===== src/rtl/mc_fork.sv =====
// mc_fork: multicast fork stage with a one-entry output register.
// Unicast packets pass straight through on the decoded port. Forward-and-absorb
// packets are first delivered to LOCAL while being captured. They are then
// replayed on the decoded port, with the head bitmap replaced by the decoder's
// own-node-cleared bitmap.
module mc_fork #(
  parameter int FLITW  = 64,
  parameter int MAXLEN = 4
) (
  input  logic             clk,
  input  logic             rst_,
  input  logic             in_valid,
  output logic             in_ready,
  input  logic [FLITW-1:0] in_flit,
  input  logic [2:0]       dec_port,
  input  logic [19:0]      dec_addr1_rm,
  input  logic             dec_fwdab_en,
  output logic             out_valid,
  input  logic             out_ready,
  output logic [FLITW-1:0] out_flit,
  output logic [2:0]       out_port,
  output logic             err
);

  localparam int PW = $clog2(MAXLEN + 1);
  localparam int IW = (MAXLEN > 1) ? $clog2(MAXLEN) : 1;
  localparam logic [PW-1:0] MAXLEN_P = PW'(MAXLEN);
  localparam logic [2:0] PORT_LOCAL = 3'd4;

  typedef enum logic [1:0] {IDLE, PASS, CAPT, REPLAY} state_t;

  state_t state, state_nxt;

  logic [2:0]       lat_port;
  logic [19:0]      lat_addr;
  logic [PW-1:0]    wr_ptr, rd_ptr;
  logic             ovf;
  logic [FLITW-1:0] cap_buf [MAXLEN];

  logic             out_free, accept, in_head, in_tail;
  logic [1:0]       in_type;
  logic [FLITW-1:0] rep_raw, rep_flit;
  logic             rep_last;

  logic             load_out, cap_we, rd_inc, set_err, set_ovf, latch_hdr;
  logic [FLITW-1:0] nxt_flit;
  logic [2:0]       nxt_port;

  // The forward-and-absorb flag needs no register of its own: choosing CAPT
  // over PASS already records it.
  assign out_free = !out_valid || out_ready;
  assign in_ready = rst_ && (state != REPLAY) && out_free;
  assign accept   = in_valid && in_ready;
  assign in_type  = in_flit[FLITW-1:FLITW-2];
  assign in_head  = in_type[0];
  assign in_tail  = in_type[1];

  assign rep_raw  = cap_buf[rd_ptr[IW-1:0]];
  assign rep_last = ((rd_ptr + PW'(1)) == wr_ptr);

  // Build the replay copy: rewrite the head bitmap, and close a truncated packet with a tail type
  always_comb begin
    rep_flit = rep_raw;
    if (rep_raw[FLITW-2]) begin
      rep_flit[19:0] = lat_addr;
    end
    if (rep_last && ovf) begin
      rep_flit[FLITW-1:FLITW-2] = 2'b10;
    end
  end

  // State register
  always_ff @(posedge clk) begin
    if (!rst_) begin
      state <= IDLE;
    end else begin
      state <= state_nxt;
    end
  end

  // Next-state and datapath control decode
  always_comb begin
    state_nxt = state;
    load_out  = 1'b0;
    nxt_flit  = in_flit;
    nxt_port  = lat_port;
    cap_we    = 1'b0;
    rd_inc    = 1'b0;
    set_err   = 1'b0;
    set_ovf   = 1'b0;
    latch_hdr = 1'b0;
    case (state)
      IDLE: begin
        if (accept) begin
          if (in_head) begin
            latch_hdr = 1'b1;
            load_out  = 1'b1;
            if (dec_fwdab_en) begin
              nxt_port  = PORT_LOCAL;
              cap_we    = 1'b1;
              state_nxt = in_tail ? REPLAY : CAPT;
            end else begin
              nxt_port  = dec_port;
              state_nxt = in_tail ? IDLE : PASS;
            end
          end else begin
            set_err = 1'b1;
          end
        end
      end
      PASS: begin
        if (accept) begin
          load_out = 1'b1;
          if (in_tail) begin
            state_nxt = IDLE;
          end
        end
      end
      CAPT: begin
        if (accept) begin
          load_out = 1'b1;
          nxt_port = PORT_LOCAL;
          if (wr_ptr < MAXLEN_P) begin
            cap_we = 1'b1;
          end else begin
            set_err = 1'b1;
            set_ovf = 1'b1;
          end
          if (in_tail) begin
            state_nxt = REPLAY;
          end
        end
      end
      REPLAY: begin
        if (out_free) begin
          load_out = 1'b1;
          nxt_flit = rep_flit;
          rd_inc   = 1'b1;
          if (rep_last) begin
            state_nxt = IDLE;
          end
        end
      end
      default: state_nxt = IDLE;
    endcase
  end

  // Output register, sticky error, header latch and capture pointers
  always_ff @(posedge clk) begin
    if (!rst_) begin
      out_valid <= 1'b0;
      out_flit  <= '0;
      out_port  <= '0;
      err       <= 1'b0;
      lat_port  <= '0;
      lat_addr  <= '0;
      wr_ptr    <= '0;
      rd_ptr    <= '0;
      ovf       <= 1'b0;
    end else begin
      if (load_out) begin
        out_valid <= 1'b1;
        out_flit  <= nxt_flit;
        out_port  <= nxt_port;
      end else if (out_ready) begin
        out_valid <= 1'b0;
      end
      if (set_err) begin
        err <= 1'b1;
      end
      if (latch_hdr) begin
        lat_port <= dec_port;
        lat_addr <= dec_addr1_rm;
      end
      if (state_nxt == IDLE) begin
        wr_ptr <= '0;
        rd_ptr <= '0;
        ovf    <= 1'b0;
      end else begin
        if (cap_we) begin
          wr_ptr <= wr_ptr + PW'(1);
        end
        if (rd_inc) begin
          rd_ptr <= rd_ptr + PW'(1);
        end
        if (set_ovf) begin
          ovf <= 1'b1;
        end
      end
    end
  end

  // Capture buffer storage; the pointers alone decide what is valid
  always_ff @(posedge clk) begin
    if (cap_we) begin
      cap_buf[wr_ptr[IW-1:0]] <= in_flit;
    end
  end

endmodule


===== config.mk =====
export PLATFORM = ihp-sg13g2
export DESIGN_NAME = mc_fork
export DESIGN_NICKNAME = d
export VERILOG_FILES = /design/src/rtl/mc_fork.sv
export SDC_FILE = /design/constraint.sdc
export NUM_CORES = 1
export LEC_CHECK = 0
export BUFFER_PORTS_ARGS = -buffer_cell sg13g2_buf_2
export CORE_MARGIN = 25
export CORE_UTILIZATION = 40
export CTS_BUF_LIST = sg13g2_buf_8
export DETAILED_ROUTE_END_ITERATION = 12
export GPL_ROUTABILITY_DRIVEN = 0
export HOLD_SLACK_MARGIN = 0.02
export PLACE_DENSITY = 0.61
export SLEW_MARGIN = 25
export SYNTH_ARGS = -nofsm -noshare
export SYNTH_HDL_FRONTEND = slang
export SYNTH_SLANG_ARGS = --single-unit
export TNS_END_PERCENT = 10

===== constraint.sdc =====
create_clock -name clk -period 1.6 [get_ports clk]
set_input_delay 0.16 -clock clk [delete_from_list [all_inputs] [get_ports clk]]
set_output_delay 0.16 -clock clk [all_outputs]
set_load 0.05 [all_outputs]

==> results of run 1 <==
Yosys cell counts, drive strengths merged:
cell	instances
a21o	1
nor4	4
xnor2	3
tiehi	1
and3	1
or2	2
mux2	318
nand3	5
nor2b	26
xor2	1
and2	4
a221oi	29
nand2b	5
buf	108
nor2	69
a21oi	36
nand3b	1
o21ai	30
mux4	64
inv	7
or3	2
nor3	118
nand2	37
nand4	5
a22oi	1
dfrbpq	359
routing by layer:
layer / vias to the layer above / track usage (%)
Metal5: - / 0
Metal4: 2 / 0.0315
Metal3: 78 / 11.9
Metal2: 4972 / 17.6
Metal1: 5848 / -
registers in the layout (all words and copies together), names as in the netlist, named ones only:
name / cells
cap_buf: 256
out_flit: 64
lat_addr: 20
lat_port: 3
out_port: 3
rd_ptr: 3
wr_ptr: 3
state: 2
err: 1
out_valid: 1
ovf: 1
logic make-up after synthesis:
family                 Yosys count  share of synthesized area (%)
multiplexers                   382                           26.6
flip-flops                     359                           57.1
AO/OA/AOI/OAI                   97                           3.39
buffers and inverters          115                           4.91
XOR/XNOR                         4                          0.188
AND/OR/NAND/NOR                279                           7.78
other                            1                         0.0236
critical path, cell delays in order, from the launching register on:
cell,delay [ps]
dfrbpq_1,250
buf_2,150
nand2b_1,80
o21ai_1,120
nand2_2,150
nor3_2,130
buf_4,180
buf_4,150
mux2_1,170
what timing repair did:
item                                    CTS  global route
hold endpoints to repair                 22             0
endpoints found under the setup margin    0           148
setup buffers                             0             0
hold buffers                             22             0
resized for setup                         0             5
area by class of cell:
type                            instances  area [sq um]
Timing Repair Buffer                  353          3530
Sequential cell                       359         17600
Clock inverter                          1          5.44
Clock buffer                           57          1340
Inverter                                7          38.1
Fill cell                            4234         39600
Multi-Input combinational cell        762         11700
Tie cell                              359          2610
power groups by stage:
stage | clock network, mW | registers (mW) | logic, mW
finish | 4.88 | 13.6 | 2.46
global route | 5.29 | 13.6 | 2.67
global placement | 0 | 13.7 | 2.40
floorplan | 0 | 13.8 | 1.66
detailed placement | 0 | 13.7 | 2.41
CTS | 4.96 | 13.6 | 2.47
worst max-delay path by stage:
stage	end	slack, ps	cells after the start
finish	cap_buf[1][56]	100	8
global route	cap_buf[1][60]	-20	8
CTS	cap_buf[0][44]	50	8
detailed placement	cap_buf[0][44]	60	8
global placement	cap_buf[0][47]	90	8
floorplan	cap_buf[0][62]	180	8
per-stage QoR:
step	total power, mW	util, %
after floorplan	15.4	-
after global placement	16.1	45.9
after detailed placement	16.1	45.9
after CTS	21.0	48.2
after global routing	21.6	48.2
final	20.9	48.2
==> key figures, run 1 <==
Timing
  – Final Slew Violations: 0
  – RSZ-0062 raised after global routing: true
  – Final setup fails: 0
  – Slew @ Worst Pin: roughly 290 ps
  – FMAX: 666 MHz
  – Post-Route Setup TNS: 0 ps
  – Skew final: 7.73 ps
  – Rel. slew slack: around nine tenths
  – Final Cycle Share: 93.9%
  – Final setup margin: 97.7 ps
  – Final Hold Fails: 0
  – WHS: between 50 and 60 ps
  – Crit path time final: approximately 1500 ps
  – Max-fanout violation count: 0

Cells and area
  – Post-Layout Cell Count: roughly 1900
  – Layout cell share with drive strength beyond 1: about 16%
  – Finished layout cell area: 36800 sq um
  – Area Growth Syn to Fin: 19.5%
  – Nets: 1988
  – Antenna cells: 0
  – Commonest non-fill, non-tap cells in the layout: dfrbpq_1, tiehi, mux2_1

Synth
  – Seq/Total Area, Yosys: between 50% and 60%
  – Yosys warnings: 1
  – Syn_area_per_cell: 24.9 sq um
  – Cell Area, Synth: 30800 sq um
  – Post-synthesis cell count: around 1200
  – FF+latch count, synth: roughly 360
  – Largest cells by area after synthesis: dfrbpq_1, mux2_1, mux4_1
  – Top cell type's share of synthesized area: between 50% and 60%
  – Unique masters post-synth: 32
  – Leading area contributor after synthesis: dfrbpq_1

Setup path
  – Max FO, Critical Path: 8
  – CP required: approximately 1800 ps
  – Crit Path Class: reg -> reg
  – Reg2Reg Launch Point: state[1]
  – FF-to-FF End: cap_buf[1][56]
  – Critical Path End Type: flop
  – Worst EP arrival: 1690 ps
  – R2r setup slk: 100 ps
  – Startpoint Class: flop
  – Critical Path Source: state[1]
  – R2R cell count: 8

Job
  – Max-cap violation count: 0

Clock network
  – Clk sink count: about 360
  – Htree depth: 3
  – Clock Latency Late Sink: slightly above 300 ps
  – Num CTS Buffers: between 50 and 60
  – CTS root buf: buf_8
  – Reg clk slew, reported paths: approximately 30 ps
  – Max clock buf depth: 3
  – CTS tree: built

Die
  – Die ar.: ~110000 sq um
  – Initial Utilization: about two fifths
  – Die Height: ~330 microns
  – Tap cells: 0
  – IO Count: between 150 and 200
  – Core area: between 70000 and 80000 sq um
  – Chip width: approximately 330 microns
  – Std cell rows: 73

Min path
  – Hold Path Class: in -> reg
  – WHS Path Cells: 3
  – End of the worst hold path: lat_addr[0]
  – Hold_sp: dec_addr1_rm[0]

Pwr
  – PwrDens: approximately 570 nW/um^2
  – Max rail drop VDD: 9.05 mV
  – Internal power: approximately 17 mW
  – P_leak: roughly 2700 nW
  – Sw frac: 17.3%
  – Sw power: around 3.6 mW
  – Comb pwr share: 11.8%
  – Share of total power in the clock network: 23.3%
  – Sequential power share: between 60% and 70%

Global routing
  – Total track usage: just over 7%
  – Vias in the first global route: roughly 12000
  – Wire length of the first global-routing pass: ~90000 microns
  – Initial antenna violation count: 0
  – Global route overflow: 0
  – Largest net degree at the start of global routing: 9

Detailed routing
  – Initial DRT Pass Iterations: 4
  – Metal4 WL: approximately 770 microns
  – DRT antenna net count: 0
  – Residual DRC: 0
  – Drt initial violations: 539
  – DR vias: 10900
  – Routed wire length: 60400 microns
  – Vias/cell: ~5.7
  – Drt wl/cell: approximately 32 microns
  – Wl on Metal2: 32400 microns
  – Metal3 wire length: between 20000 and 30000 microns

Placement
  – Placed wire-length estimate: about 47000 microns
  – Post-DP Area: 35100 sq um
  – Post-Place Setup Slack: 60.5 ps
  – Placed Cells: approximately 1800
  – PortBufs: around 160

Outcome
  – Status: finished clean
(Power assumes the default switching activity.)
==> inputs of run 2 (changes only) <==
PLACE_DENSITY = 0.65   (was 0.61)
==> key figures, run 2 (synthesis gave the netlist of run 1 again) <==
Global routing
  – Total track usage: just over 7%
  – Initial antenna violation count: 0
  – Wire length of the first global-routing pass: 90400 microns
  – Vias in the first global route: around 12000
  – Global route overflow: 0
  – Largest net degree at the start of global routing: 9

Placement
  – Placed Cells: ~1800
  – PortBufs: between 150 and 200
  – Placed wire-length estimate: between 40000 and 50000 microns

Timing
  – Final Hold Fails: 0
  – Final setup fails: 0
  – Slew @ Worst Pin: 320 ps
  – Max-fanout violation count: 0
  – Final Slew Violations: 0
  – Rel. slew slack: 87.2%
  – Final Cycle Share: 91.8%
  – RSZ-0062 raised after global routing: false
  – Skew final: between 10 and 15 ps
  – FMAX: just under 700 MHz
  – Crit path time final: approximately 1500 ps

Min path
  – Hold Path Class: in -> reg

Detailed routing
  – DR vias: about 11000
  – Metal3 wire length: 26700 microns
  – Metal4 WL: ~900 microns
  – DRT antenna net count: 0
  – Drt initial violations: about 460
  – Initial DRT Pass Iterations: 5
  – Routed wire length: between 60000 and 70000 microns
  – Wl on Metal2: about 33000 microns
  – Residual DRC: 0
  – Vias/cell: 5.75
  – Drt wl/cell: about 31 microns

Clock network
  – CTS root buf: buf_8
  – Reg clk slew, reported paths: 30 ps
  – Num CTS Buffers: 54
  – Htree depth: 3
  – Max clock buf depth: 3
  – Clock Latency Late Sink: about 310 ps
  – Clk sink count: 359
  – CTS tree: built

Cells and area
  – Fill cell total of the finished layout: around 4300
  – Nets: 2000
  – Final design utilization: between 40 and 50%
  – Max reg flops: between 200 and 300
  – Layout cell share with drive strength beyond 1: 15.9%
  – Multi-input gate area: 11700 sq um
  – Antenna cells: 0
  – Area Growth Syn to Fin: 19.7%
  – Seq. cell area: between 15000 and 20000 sq um
  – Post-Layout Cell Count: 1910
  – Commonest non-fill, non-tap cells in the layout: dfrbpq_1, tiehi, mux2_1

Setup path
  – Worst EP arrival: approximately 1600 ps
  – Crit Path Class: reg -> reg
  – CP required: between 1500 and 2000 ps
  – Max FO, Critical Path: 7
  – Critical Path End Type: flop
  – Startpoint Class: flop

Pwr
  – P_leak: approximately 2700 nW
  – Max rail drop VDD: 15.2 mV
  – PwrDens: 567 nW/um^2

Die
  – Chip width: about 330 microns
  – Die Height: about 330 microns
  – Initial Utilization: 40.3%
  – Std cell rows: 73
  – Die ar.: 107000 sq um
  – IO Count: about 160
  – Tap cells: 0
  – Core area: between 70000 and 80000 sq um

Job
  – Max-cap violation count: 0

Outcome
  – Status: finished clean
run 2: changes by cell type in the layout (fill, tap and decap cells not counted):
cell	change
buf_1	+12
buf_2	+6
buf_4	-7
dlygate4sd3_1	+1
nor2_1	-1
nor2_2	+1
run 2: power breakdown:
part           switching (mW)  internal, mW
Clock                    2.25          2.63
Combinational            1.10          1.38
Sequential              0.301          13.3
Total                    3.64          17.3
run 2: per-layer routing:
layer,vias up,share of wire (%),global-route usage (%)
Metal2,5005,54,17.6
Metal3,113,44,11.9
Metal4,0,1.5,0
Metal5,-,0,0
Metal1,5871,-,-
run 2: what timing repair did:
action | in CTS | in global routing
hold buffers | 21 | 2
setup buffers | 0 | 2
pin swaps | 0 | 1
gates resized for setup | 2 | 2
gates cloned | 0 | 0
hold endpoints to repair | 21 | 2
endpoints found under the setup margin | 17 | 34
run 2: path summary, 6_finish.rpt:
check / startpoint / endpoint / slack [ps] / depth (start not counted)
worst max-delay path: out_valid / out_flit[55] / 130 / 8
worst min register to register: cap_buf[3][62] / cap_buf[3][62] / 290 / 2
worst max register to register: out_valid / out_flit[55] / 130 / 8
worst min-delay path: in_flit[25] / cap_buf[1][25] / 80 / 2
run 2: final cells by class:
type                            count  area share [%]
Tie cell                          359            7.06
Clock inverter                      1          0.0148
Clock buffer                       57            3.64
Timing Repair Buffer              365            9.72
Multi-Input combinational cell    762            31.8
Inverter                            7           0.103
Sequential cell                   359            47.7
run 2: stage by stage:
| step | TNS, ps | hold slack [ps] | power [mW] | worst slack [ps] | instance area (sq um) |
|---|---|---|---|---|---|
| floorplan | 0 | 262 | 15.4 | 179 | 33400 |
| global placement | -717 | 272 | 16.1 | -110 | 35100 |
| detailed placement | -283 | 280 | 16.1 | -59.4 | 35100 |
| CTS | 0 | 24.2 | 21.0 | 40.2 | 36800 |
| global route | 0 | 20.1 | 21.6 | 14.4 | 36900 |
| finish | 0 | 76.1 | 20.9 | 131 | 36900 |
run 2: critical path, cell delays in order, from the launching register on:
cell and delay (ps):
dfrbpq_1 210, nor2b_2 240, nor2_2 150, buf_1 100, nor2_1 150, buf_2 170, buf_1 170, nor2_1 70
nor3_1 80
==> inputs of run 3 (changes only) <==
GPL_TIMING_DRIVEN = 0   (was not set)
==> key figures, run 3 (synthesis gave the netlist of run 1 again) <==
Outcome
  – Status: finished clean

Detailed routing
  – Drt initial violations: between 500 and 600
  – Initial DRT Pass Iterations: 4
  – Vias/cell: 5.92
  – Residual DRC: 0
  – Routed wire length: approximately 69000 microns
  – DRT antenna net count: 0
  – Drt wl/cell: approximately 35 microns
  – DR vias: approximately 12000

Setup path
  – Max FO, Critical Path: 8
  – Startpoint Class: flop
  – Critical Path End Type: flop
  – Crit Path Class: reg -> reg
  – Worst EP arrival: between 1500 and 2000 ps
  – CP required: around 1800 ps
  – Critical Path Source: out_valid
  – Reg2Reg Launch Point: out_valid

Clock network
  – CTS tree: built
  – Clock Latency Late Sink: between 300 and 400 ps
  – Max clock buf depth: 3
  – CTS root buf: buf_8
  – Num CTS Buffers: between 50 and 60
  – Htree depth: 3
  – Reg clk slew, reported paths: ~30 ps
  – Clk sink count: between 300 and 400

Timing
  – Final setup fails: 0
  – Max-fanout violation count: 0
  – Rel. slew slack: between 80% and 90%
  – Final Slew Violations: 0
  – Final Hold Fails: 0
  – RSZ-0062 raised after global routing: true
  – Final setup margin: 33.5 ps
  – Skew final: around 13 ps
  – Slew @ Worst Pin: just under 300 ps
  – WHS: 53.1 ps
  – Final Cycle Share: between 90% and 100%
  – Crit path time final: about 1600 ps
  – FMAX: around 640 MHz

Cells and area
  – Final design utilization: between 50% and 60%
  – Area Growth Syn to Fin: 24.8%
  – Antenna cells: 0
  – Max reg flops: around 260
  – Nets: ~2000
  – Layout cell share with drive strength beyond 1: a little under a fifth
  – Most common cell after layout, fill and taps aside: tiehi
  – Commonest non-fill, non-tap cells in the layout: tiehi, dfrbpq_1, mux2_1
  – Fill cell total of the finished layout: 4139

Global routing
  – Wire length of the first global-routing pass: between 90000 and 100000 microns
  – Total track usage: 8.24%
  – Largest net degree at the start of global routing: 9
  – Metal3 Use GR: between 10% and 20%
  – Initial antenna violation count: 0
  – Global route overflow: 0
  – Global Route Metal4 Usage: less than 1%
  – GR Metal2 Demand/Resource: between 20% and 30%
  – Most crowded layer after global routing: Metal2
  – Vias in the first global route: 12412

Die
  – Die Height: 328 microns
  – Chip width: between 300 and 400 microns
  – IO Count: about 160
  – Core area: 76400 sq um
  – Tap cells: 0
  – Std cell rows: 73
  – Die ar.: 107000 sq um
  – Initial Utilization: 40.3%

Min path
  – Hold Path Class: in -> reg
  – Hold_sp: dec_addr1_rm[4]

Pwr
  – PwrDens: between 500 and 600 nW/um^2
  – Max rail drop VDD: between 6 and 7 mV
  – P_leak: roughly 2600 nW

Placement
  – Placed wire-length estimate: 51800 microns
  – Post-Place Setup Slack: -1030 ps
  – PortBufs: 158

Job
  – Max-cap violation count: 0
==> run 3: cell type report <==
type / instances / area [sq um] / share of cell area, %
Clock inverter: 1 / 5.44 / 0.0142
Timing Repair Buffer: 290 / 3570 / 9.27
Clock buffer: 57 / 1340 / 3.50
Sequential cell: 359 / 17600 / 45.7
Buffer: 108 / 1570 / 4.08
Inverter: 7 / 43.5 / 0.113
Multi-Input combinational cell: 762 / 11700 / 30.5
Tie cell: 359 / 2610 / 6.78
==> run 3: through the flow <==
step	power [mW]	setup TNS [ps]	instances	cell area [sq um]
2_1_floorplan	15.4	0	1595	33400
3_3_place_gp	16.0	-178	1753	34800
3_5_place_dp	16.2	-216950	1850	35600
4_1_cts	21.2	0	1938	38000
5_1_grt	21.8	-1690	1943	38400
6_report	21.1	0	1943	38400
==> run 3: final timing paths <==
kind	end	slack (ps)	cells after the start
hold reg to reg	lat_addr[14]	310	2
hold / removal	lat_addr[4]	50	3
setup / recovery	cap_buf[1][56]	30	12
setup reg to reg	cap_buf[1][56]	30	12
==> run 3: metal layers <==
layer / vias up / routed length [microns] / share of wire, %
Metal1: 5964 / - / -
Metal2: 5353 / 37300 / 54
Metal3: 192 / 29600 / 43
Metal4: 3 / 1630 / 2.4
Metal5: - / 9 / 0.013
==> run 3: power breakdown <==
part,internal (mW),switching [mW],total [mW]
combinational,1.48,1.16,2.64
clock,2.63,2.33,4.96
sequential,13.3,0.286,13.5
==> run 3: repair_timing <==
| action | 4_1_cts | 5_1_grt |
|---|---|---|
| hold buffers | 20 | 4 |
| setup buffers | 10 | 1 |
| setup endpoints to repair | 330 | 263 |
| pin swaps | 4 | 3 |
| hold endpoints to repair | 20 | 5 |
| gates resized for setup | 141 | 55 |
==> run 3: worst max-delay path, cell delays in order, from the launching register on <==
cell and delay, ps:
dfrbpq_2 190, nor2b_1 70, buf_2 90, buf_8 90, nor3_2 140, buf_1 110, nand2_2 80, nor3_2 120
buf_8 120, buf_16 90, buf_16 80, buf_8 90, mux2_1 160
